$ cat config.mk
export PLATFORM = ihp-sg13g2
export DESIGN_NAME = wb_cmd_master_flat
export DESIGN_NICKNAME = d
export VERILOG_FILES = /design/src/rtl/wb_if.sv /design/src/rtl/wb_cmd_master.sv /design/src/flat_wrapper.sv
export SDC_FILE = /design/constraint.sdc
export NUM_CORES = 1
export LEC_CHECK = 0
export BUFFER_PORTS_ARGS = -buffer_cell sg13g2_buf_2
export CORE_AREA = 18 18 184 146
export DETAILED_ROUTE_END_ITERATION = 10
export DIE_AREA = 0 0 202 164
export HOLD_SLACK_MARGIN = 0.15
export PLACE_DENSITY = 0.9
export SETUP_SLACK_MARGIN = 0.2
export SLEW_MARGIN = 25
export SYNTH_ARGS = -nofsm -noshare
export SYNTH_HDL_FRONTEND = slang
export SYNTH_SLANG_ARGS = --single-unit
$ cat constraint.sdc
create_clock -name wb_clk -period 3 [get_ports wb_clk]
set_clock_uncertainty 0.15 [all_clocks]
set_input_delay 0.15 -clock wb_clk [delete_from_list [all_inputs] [get_ports wb_clk]]
set_output_delay 0.15 -clock wb_clk [all_outputs]
set_load 0.01 [all_outputs]
$ cat src/rtl/wb_if.sv
// Wishbone pipelined bus bundle with clock and reset carried alongside.
// The master drives the request side, the slave answers with ack/err/stall.
interface wb_if;
    logic        clk;
    logic        rst;
    logic        cyc;
    logic        stb;
    logic        we;
    logic [3:0]  sel;
    logic [31:0] adr;
    logic [31:0] dat_o;
    logic [31:0] dat_i;
    logic        ack;
    logic        stall;
    logic        err;

    modport master (
        input  clk, rst, dat_i, ack, stall, err,
        output cyc, stb, we, sel, adr, dat_o
    );

    modport slave (
        input  clk, rst, cyc, stb, we, sel, adr, dat_o,
        output dat_i, ack, stall, err
    );
endinterface

$ cat src/rtl/wb_cmd_master.sv
// Single-outstanding Wishbone pipelined initiator driven by a valid/ready
// command port, with a bounded timeout that forces an error response.
module wb_cmd_master #(
    parameter int unsigned TIMEOUT = 255
) (
    wb_if.master        wb,
    input  logic        req_valid,
    output logic        req_ready,
    input  logic        req_we,
    input  logic [31:0] req_adr,
    input  logic [31:0] req_dat,
    output logic        rsp_valid,
    input  logic        rsp_ready,
    output logic [31:0] rsp_dat,
    output logic        rsp_err
);

    typedef enum logic [1:0] {IDLE, REQ, WAIT, RSP} state_t;

    localparam logic [15:0] TLAST = 16'(TIMEOUT - 1);

    state_t      state_q, state_d;
    logic        cyc_q, cyc_d;
    logic        stb_q, stb_d;
    logic        we_q, we_d;
    logic [31:0] adr_q, adr_d;
    logic [31:0] dat_q, dat_d;
    logic        rv_q, rv_d;
    logic [31:0] rd_q, rd_d;
    logic        re_q, re_d;
    logic [15:0] cnt_q, cnt_d;

    logic        expired;
    logic        done;
    logic        done_err;
    logic [31:0] done_dat;
    logic        unused_adr;

    assign unused_adr = ^req_adr[1:0];
    assign expired    = (cnt_q == TLAST);

    assign req_ready = (state_q == IDLE) && !wb.rst;
    assign wb.cyc    = cyc_q;
    assign wb.stb    = stb_q;
    assign wb.we     = we_q;
    assign wb.sel    = 4'hF;
    assign wb.adr    = adr_q;
    assign wb.dat_o  = dat_q;
    assign rsp_valid = rv_q;
    assign rsp_dat   = rd_q;
    assign rsp_err   = re_q;

    always_comb begin
        state_d  = state_q;
        cyc_d    = cyc_q;
        stb_d    = stb_q;
        we_d     = we_q;
        adr_d    = adr_q;
        dat_d    = dat_q;
        rv_d     = rv_q;
        rd_d     = rd_q;
        re_d     = re_q;
        cnt_d    = cnt_q;
        done     = 1'b0;
        done_err = 1'b0;
        done_dat = 32'd0;
        unique case (state_q)
            IDLE: begin
                if (req_valid && req_ready) begin
                    state_d = REQ;
                    cyc_d   = 1'b1;
                    stb_d   = 1'b1;
                    we_d    = req_we;
                    adr_d   = {req_adr[31:2], 2'b00};
                    dat_d   = req_dat;
                    cnt_d   = 16'd0;
                end
            end
            REQ: begin
                cnt_d = cnt_q + 16'd1;
                // ack/err cannot belong to this request yet
                if (expired) begin
                    done     = 1'b1;
                    done_err = 1'b1;
                end else if (!wb.stall) begin
                    stb_d   = 1'b0;
                    state_d = WAIT;
                end
            end
            WAIT: begin
                cnt_d = cnt_q + 16'd1;
                if (wb.err) begin
                    done     = 1'b1;
                    done_err = 1'b1;
                end else if (wb.ack) begin
                    done     = 1'b1;
                    done_dat = we_q ? 32'd0 : wb.dat_i;
                end else if (expired) begin
                    done     = 1'b1;
                    done_err = 1'b1;
                end
            end
            RSP: begin
                if (rsp_ready) begin
                    rv_d    = 1'b0;
                    state_d = IDLE;
                end
            end
        endcase
        if (done) begin
            cyc_d   = 1'b0;
            stb_d   = 1'b0;
            rv_d    = 1'b1;
            re_d    = done_err;
            rd_d    = done_dat;
            state_d = RSP;
        end
    end

    always_ff @(posedge wb.clk or posedge wb.rst) begin
        if (wb.rst) begin
            state_q <= IDLE;
            cyc_q   <= 1'b0;
            stb_q   <= 1'b0;
            we_q    <= 1'b0;
            adr_q   <= 32'd0;
            dat_q   <= 32'd0;
            rv_q    <= 1'b0;
            rd_q    <= 32'd0;
            re_q    <= 1'b0;
            cnt_q   <= 16'd0;
        end else begin
            state_q <= state_d;
            cyc_q   <= cyc_d;
            stb_q   <= stb_d;
            we_q    <= we_d;
            adr_q   <= adr_d;
            dat_q   <= dat_d;
            rv_q    <= rv_d;
            rd_q    <= rd_d;
            re_q    <= re_d;
            cnt_q   <= cnt_d;
        end
    end

endmodule

$ cat src/flat_wrapper.sv
// flat-port wrapper written by rule: the top's interface ports become plain ports
module wb_cmd_master_flat 
#(
    parameter int unsigned TIMEOUT = 255
)
  (req_valid, req_ready, req_we, req_adr, req_dat, rsp_valid, rsp_ready, rsp_dat, rsp_err, wb_clk, wb_rst, wb_dat_i, wb_ack, wb_stall, wb_err, wb_cyc, wb_stb, wb_we, wb_sel, wb_adr, wb_dat_o);
  wb_if wb_i ();
  input  logic req_valid;
  output logic req_ready;
  input  logic req_we;
  input  logic [31:0] req_adr;
  input  logic [31:0] req_dat;
  output logic rsp_valid;
  input  logic rsp_ready;
  output logic [31:0] rsp_dat;
  output logic rsp_err;
  input wire logic [$bits(wb_i.clk)-1:0] wb_clk;
  input wire logic [$bits(wb_i.rst)-1:0] wb_rst;
  input wire logic [$bits(wb_i.dat_i)-1:0] wb_dat_i;
  input wire logic [$bits(wb_i.ack)-1:0] wb_ack;
  input wire logic [$bits(wb_i.stall)-1:0] wb_stall;
  input wire logic [$bits(wb_i.err)-1:0] wb_err;
  output wire logic [$bits(wb_i.cyc)-1:0] wb_cyc;
  output wire logic [$bits(wb_i.stb)-1:0] wb_stb;
  output wire logic [$bits(wb_i.we)-1:0] wb_we;
  output wire logic [$bits(wb_i.sel)-1:0] wb_sel;
  output wire logic [$bits(wb_i.adr)-1:0] wb_adr;
  output wire logic [$bits(wb_i.dat_o)-1:0] wb_dat_o;
  assign wb_i.clk = wb_clk;
  assign wb_i.rst = wb_rst;
  assign wb_i.dat_i = wb_dat_i;
  assign wb_i.ack = wb_ack;
  assign wb_i.stall = wb_stall;
  assign wb_i.err = wb_err;
  assign wb_cyc = wb_i.cyc;
  assign wb_stb = wb_i.stb;
  assign wb_we = wb_i.we;
  assign wb_sel = wb_i.sel;
  assign wb_adr = wb_i.adr;
  assign wb_dat_o = wb_i.dat_o;
  wb_cmd_master #(.TIMEOUT(TIMEOUT)) u_core (.wb(wb_i), .req_valid(req_valid), .req_ready(req_ready), .req_we(req_we), .req_adr(req_adr), .req_dat(req_dat), .rsp_valid(rsp_valid), .rsp_ready(rsp_ready), .rsp_dat(rsp_dat), .rsp_err(rsp_err));
endmodule
==> impl_metrics.json, run 1 <==
{
  "outcome": "finished, violations left",
  "violations": "fanout limit",
  "core_um2": 20700,
  "period_share_pct": 80.4,
  "power.internal_mw": 5.60,
  "power_density_nw_per_um2": 497,
  "hp-class": "flip-flop to flip-flop",
  "finalNonFillerCells": 896,
  "die_y_um": 164,
  "peakVddDrop_v": 0.00855,
  "crit_path_start_kind": "flip-flop",
  "path_cells": "buf_1 > buf_1 > nor2b_1 > nand4_1 > dlygate4sd3_1 > and2_1 > a221oi_1 > dlygate4sd3_1",
  "finish.net_count": 991,
  "clk_pin_slew_ns": 0.02,
  "dp_slack_ns": 1.05,
  "via_per_inst": 6.54,
  "antenna_cells": 0,
  "end_kind": "flip-flop",
  "first_pass_iters": 5,
  "cts-resized-gates": 0,
  "p_seq_share_pct": 44.6,
  "crit_slowest_cell": "dlygate4sd3_1",
  "switching_share_pct": 25.9,
  "drc": 0,
  "synth_most_common_cell": "dfrbpq_1",
  "routabilityCongestion": 0.589,
  "die_area_um2": 33100,
  "wirelength_um": 31800,
  "reg2regPathDepth": 8,
  "fin_tns_setup_ns": 0,
  "slew_viol_final": 0,
  "cts_buffers": 49,
  "synth_top_area_cell": "dfrbpq_1",
  "synth.avg_cell_area_um2": 20.0,
  "placed_cells": 725,
  "rr_endpoint": "u_core.rsp_dat[18]$_DFFE_PP0P_",
  "netlist_instances": 504,
  "die_w_um": 202,
  "port_buffers": 201,
  "clk_latency_ns": 0.36,
  "whs_endpoint": "u_core.rsp_dat[3]$_DFFE_PP0P_",
  "ys_ff_latch": 117,
  "clock_path_buffers": 3,
  "tap_cells": 0,
  "cpPeakStageDelay_ns": 0.43,
  "p_comb_share_pct": 25.5,
  "utilization_pct": 73.6,
  "hold_start": "u_core.rsp_dat[3]$_DFFE_PP0P_",
  "synth_warnings": 1,
  "htree_levels": 5,
  "rr_startpoint": "u_core.state_q[1]$_DFFE_PP0P_",
  "yosys-top-cells-count": "dfrbpq_1, mux2_1, a21oi_1, inv_1, a221oi_1",
  "synth_flop_cell": "dfrbpq_1",
  "grt_usage_pct": 12.5,
  "initialDrtViolationCount": 568,
  "cts_setup_buffers": 0,
  "p_switching_mw": 1.96,
  "dp.final_hpwl_um": 18300,
  "yosysSeqAreaShare_pct": 56.7,
  "hold_violations": 0,
  "grt_pass1_vias": 5695,
  "rsz0062_at_grt": "no",
  "antenna_found_initial": 0,
  "ys_types": 32,
  "cts_tree": "built",
  "via_count": 5861,
  "drv_fanout": 1,
  "hold_path_depth": 2,
  "synth_area_leaders": "dfrbpq_1, mux2_1, a221oi_1, a21oi_1, nand2_1",
  "drv_cap": 0,
  "rows": 33,
  "ios": 210,
  "crit_type": "flip-flop to flip-flop",
  "wl_metal2_um": 17200,
  "critPathRequiredTime_ns": 3.09,
  "wl_metal4_um": 2470,
  "r2r_slack_ns": 0.59,
  "tightest_slew_ns": 0.365,
  "drive_gt1_share_pct": 28.5,
  "p_clk_share_pct": 29.9,
  "p_leak_nw": 513,
  "ant_nets": 0,
  "wl_metal3_um": 12000,
  "fillers": 744,
  "initial_core_util_pct": 48.9,
  "setup_slack_ns": 0.589,
  "grt_max_degree": 17,
  "ctsHoldBuffers": 111,
  "finalPower_mw": 7.57,
  "top_layer": "Metal5",
  "period_minus_slack_ns": 2.41,
  "netlist.area_leader.share_pct": 56.7,
  "area_growth_pct": 50.5,
  "finalSetupViolations": 0,
  "fmaxAchievable_mhz": 415,
  "wl_per_cell_um": 35.5,
  "worstPathArrival_ns": 2.50,
  "cts.sinks": 117,
  "crit_path_max_fanout": 8,
  "grt_pass1_wl_um": 46300,
  "relSlewSlack_pct": 85.4,
  "synth_area_um2": 10100,
  "grt_overflow": 0,
  "clock_tree.root_cell": "buf_8"
}
metrics by stage:
stage               area (um2)  hold slack [ns]
floorplan                10100           0.0826
global placement         11800            0.141
CTS                      15200            0.153
finish                   15200            0.157
global route             15200            0.168
detailed placement       11800            0.146
area by class of cell:
type	count	area [um2]	share of cell area, %
tie	6	43.5	0.286
sequential	117	5730	37.7
clock inverter	11	59.9	0.394
multi-input combinational	295	3540	23.3
clock buffer	49	1500	9.89
timing repair buffer	375	4100	26.9
inverter	43	234	1.54
layout by cell type, fill, tap and decap left out, types with 4 or more instances in the layout:
master | synthesis | final
buf_2 | 16 | 202
dfrbpq_1 | 117 | 117
dlygate4sd3_1 | 0 | 111
mux2_1 | 70 | 70
buf_1 | 17 | 62
inv_1 | 43 | 54
a21oi_1 | 43 | 43
a221oi_1 | 42 | 42
nand2_1 | 40 | 40
buf_8 | 2 | 33
nor2_1 | 23 | 23
buf_16 | 3 | 16
o21ai_1 | 12 | 12
and2_1 | 10 | 10
nand3_1 | 8 | 8
nand4_1 | 7 | 7
nor2b_1 | 6 | 6
nand2b_1 | 6 | 6
nor3_1 | 6 | 6
and4_1 | 4 | 4
tiehi | 1 | 4
critical path: cells and delay by family, from the launching register on:
kind            cells  cell delay, ns
compound gates      1            0.11
buf+inv             4            1.22
flops               1            0.22
simple gates        3            0.59
cells by family after synthesis:
logic type                count (synthesis)  synth area share (%)
DFF                                     117                  56.7
buffers and inverters                    90                  8.08
and+or+nand+nor                         123                  10.9
xor gates and xnor gates                  1                 0.144
AOI/OAI and AO/OA                       101                  11.5
other                                     2                 0.144
muxes                                    70                  12.6
sequential cells by signal (all words and copies together), names as in the netlist:
signal	cells
u_core.rsp_valid	1
u_core.wb.dat_o	32
u_core.wb.stb	1
u_core.wb.adr	30
u_core.wb.we	1
u_core.state_q	2
u_core.rsp_err	1
u_core.cnt_q	16
u_core.rsp_dat	32
u_core.wb.cyc	1
worst max path at each step:
stage	depth (start not counted)	slack [ns]	endpoint	startpoint
after CTS	8	0.67	u_core.rsp_dat[18]$_DFFE_PP0P_	u_core.state_q[1]$_DFFE_PP0P_
after detailed placement	7	1.05	u_core.rsp_dat[21]$_DFFE_PP0P_	u_core.cnt_q[4]$_DFFE_PP0P_
after global placement	7	1.18	u_core.rsp_dat[25]$_DFFE_PP0P_	u_core.cnt_q[4]$_DFFE_PP0P_
final	8	0.59	u_core.rsp_dat[18]$_DFFE_PP0P_	u_core.state_q[1]$_DFFE_PP0P_
after global routing	8	0.44	u_core.rsp_dat[18]$_DFFE_PP0P_	u_core.state_q[1]$_DFFE_PP0P_
after floorplan	1	0.49	u_core.cnt_q[0]$_DFFE_PP0P_	wb_rst
power groups by stage:
stage	sequential [mW]	clock, mW	combinational (mW)
finish	3.37	2.26	1.93
global route	3.42	2.35	2.06
CTS	3.33	2.23	1.83
detailed placement	3.33	0	1.67
global placement	3.30	0	1.62
floorplan	3.41	0	0.847
routing by layer:
metal	up-vias	GRT usage, %
Metal5	-	0
Metal4	10	1.10
Metal3	395	16.3
Metal2	2815	35.6
Metal1	2641	-
(Power assumes the default switching activity.)
==> run 2, diff against run 1 <==
CORE_AREA = 18 18 191 151   (was 18 18 184 146)
DIE_AREA = 0 0 209 169   (was 0 0 202 164)
PLACE_DENSITY = 0.88   (was 0.9)
clock period = 2.1 ns   (was 3 ns; I/O delays follow)
==> run 2 against run 1 <==
  * The run still ends with fanout limit unresolved
  * Worst hold slack got worse by 0.0011 ns
  * Critical path depth decreased by 2
  * Critical endpoint is now u_core.rsp_dat[9]$_DFFE_PP0P_
  * Global-route usage decreased by 0.074 points
  * Highest routed layer unchanged
  * Critical path type unchanged
  * Final cell count increased by 7.5%
==> impl_metrics.json, run 2 (synthesized netlist as in run 1, its figures left out) <==
{
  "outcome": "finished, violations left",
  "tap_cells": 0,
  "layout_commonest_cell": "buf_2",
  "wirelength_um": 33900,
  "grt_pass1_vias": 6035,
  "cts.sinks": 117,
  "placed_cell_area_um2": 11900,
  "period_share_pct": 89.2,
  "p_comb_share_pct": 25.8,
  "ios": 210,
  "grt_usage_pct": 12.5,
  "violations": "fanout limit",
  "first_pass_iters": 4,
  "peakVddDrop_v": 0.00827,
  "tightest_slew_ns": 0.305,
  "hp-class": "primary input to flip-flop",
  "worstPathArrival_ns": 1.97,
  "power.internal_mw": 8.05,
  "grt_pass1_wl_um": 49200,
  "crit_type": "flip-flop to flip-flop",
  "slew_viol_final": 0,
  "clock_tree.root_cell": "buf_8",
  "routabilityCongestion": 0.566,
  "fillers": 788,
  "end_kind": "flip-flop",
  "clk_latency_ns": 0.36,
  "critPathRequiredTime_ns": 2.19,
  "critPathBufInv": 2,
  "p_clk_share_pct": 29.7,
  "power_density_nw_per_um2": 676,
  "die_area_um2": 35300,
  "drv_cap": 0,
  "fin_tns_setup_ns": 0,
  "fmaxAchievable_mhz": 534,
  "dp.final_hpwl_um": 18400,
  "grt_overflow": 0,
  "port_buffers": 201,
  "via_count": 6225,
  "drc": 0,
  "via_per_inst": 6.46,
  "hold_violations": 0,
  "clk_pin_slew_ns": 0.02,
  "p_switching_mw": 2.84,
  "rows": 34,
  "rsz0062_at_grt": "no",
  "crit_path_max_fanout": 7,
  "ant_nets": 0,
  "path_cells": "nor4_2 > nand4_1 > o21ai_1 > buf_2 > a221oi_1 > dlygate4sd3_1",
  "area_growth_pct": 59.5,
  "drv_fanout": 1,
  "switching_share_pct": 26.1,
  "wl_per_cell_um": 35.2,
  "cts_buffers": 49,
  "finalPower_mw": 10.9,
  "initial_core_util_pct": 45.6,
  "antenna_found_initial": 0,
  "cpPeakStageDelay_ns": 0.40,
  "finalSetupViolations": 0,
  "p_leak_nw": 572,
  "crit_path_start_kind": "flip-flop",
  "core_um2": 22100,
  "finish.net_count": 1058,
  "critical_path.top_delay_family": "buffers and inverters",
  "drive_gt1_share_pct": 27.3,
  "final_cell_mix": "buf_2, dlygate4sd3_1, dfrbpq_1, buf_1, mux2_1",
  "period_minus_slack_ns": 1.87,
  "crit_slowest_cell": "dlygate4sd3_1",
  "antenna_cells": 0,
  "die_w_um": 209,
  "clock_path_buffers": 3,
  "die_y_um": 169,
  "design_area_um2": 16100,
  "relSlewSlack_pct": 87.8,
  "cts_tree": "built",
  "htree_levels": 5,
  "initialDrtViolationCount": 536,
  "grt_max_degree": 17,
  "p_seq_share_pct": 44.5
}
-- run 2: metrics by stage --
step	setup slack [ns]	util, %	hold slack [ns]	std cells
2_1_floorplan	0.611	-	0.0376	508
3_3_place_gp	0.472	53.7	0.137	731
3_5_place_dp	0.411	53.7	0.135	731
4_1_cts	0.240	72.1	0.150	945
5_1_grt	0.129	72.8	0.151	963
6_report	0.226	72.8	0.156	963
-- run 2: final cells by class --
class	instances	area [um2]	share of cell area (%)
clock buffer	49	1500	9.33
clock inverter	11	59.9	0.371
inverter	43	236	1.46
multi-input combinational	295	3550	22.0
sequential	117	5730	35.6
tie	6	43.5	0.270
timing repair buffer	442	5000	31.0
-- run 2: power groups by stage --
stage / Combinational [mW] / Sequential, mW / Clock [mW]
6_report: 2.81 / 4.85 / 3.23
3_3_place_gp: 2.33 / 4.72 / 0
3_5_place_dp: 2.39 / 4.78 / 0
5_1_grt: 3.02 / 4.91 / 3.36
4_1_cts: 2.62 / 4.77 / 3.18
2_1_floorplan: 1.21 / 4.86 / 0
-- run 2: worst paths after layout --
path	from	end	slack (ns)	depth (start not counted)
worst max-delay path	u_core.cnt_q[10]$_DFFE_PP0P_	u_core.rsp_dat[9]$_DFFE_PP0P_	0.23	6
worst max register to register	u_core.cnt_q[10]$_DFFE_PP0P_	u_core.rsp_dat[9]$_DFFE_PP0P_	0.23	6
min in group asynchronous	wb_rst	u_core.cnt_q[14]$_DFFE_PP0P_	0.30	3
max in group asynchronous	wb_rst	u_core.wb.dat_o[26]$_DFFE_PP0P_	0.96	5
worst min register to register	u_core.rsp_dat[16]$_DFFE_PP0P_	u_core.rsp_dat[16]$_DFFE_PP0P_	0.16	2
worst min-delay path	rsp_ready	u_core.state_q[1]$_DFFE_PP0P_	0.16	3
-- run 2: tightest hold or removal path, delay by kind of cell --
| kind | cells | cell delay (ns) |
|---|---|---|
| buf+inv | 2 | 0.44 |
| compound gates | 1 | 0.07 |
-- run 2: routing by layer --
layer   GRT usage (%)  part of all wire, %  up-vias  wire [um]
Metal1              -                    -     2771          -
Metal2           34.0                   52     3011      17700
Metal3           16.6                   38      431      12900
Metal4           1.78                  9.6       12       3270
Metal5              0                 0.16        -         53
-- run 2: repair_timing --
| item | CTS | global route |
|---|---|---|
| hold buffers | 154 | 1 |
| hold endpoints to repair | 115 | 1 |
| setup endpoints to repair | 0 | 24 |
| setup buffers | 0 | 17 |
| gates resized for setup | 0 | 6 |
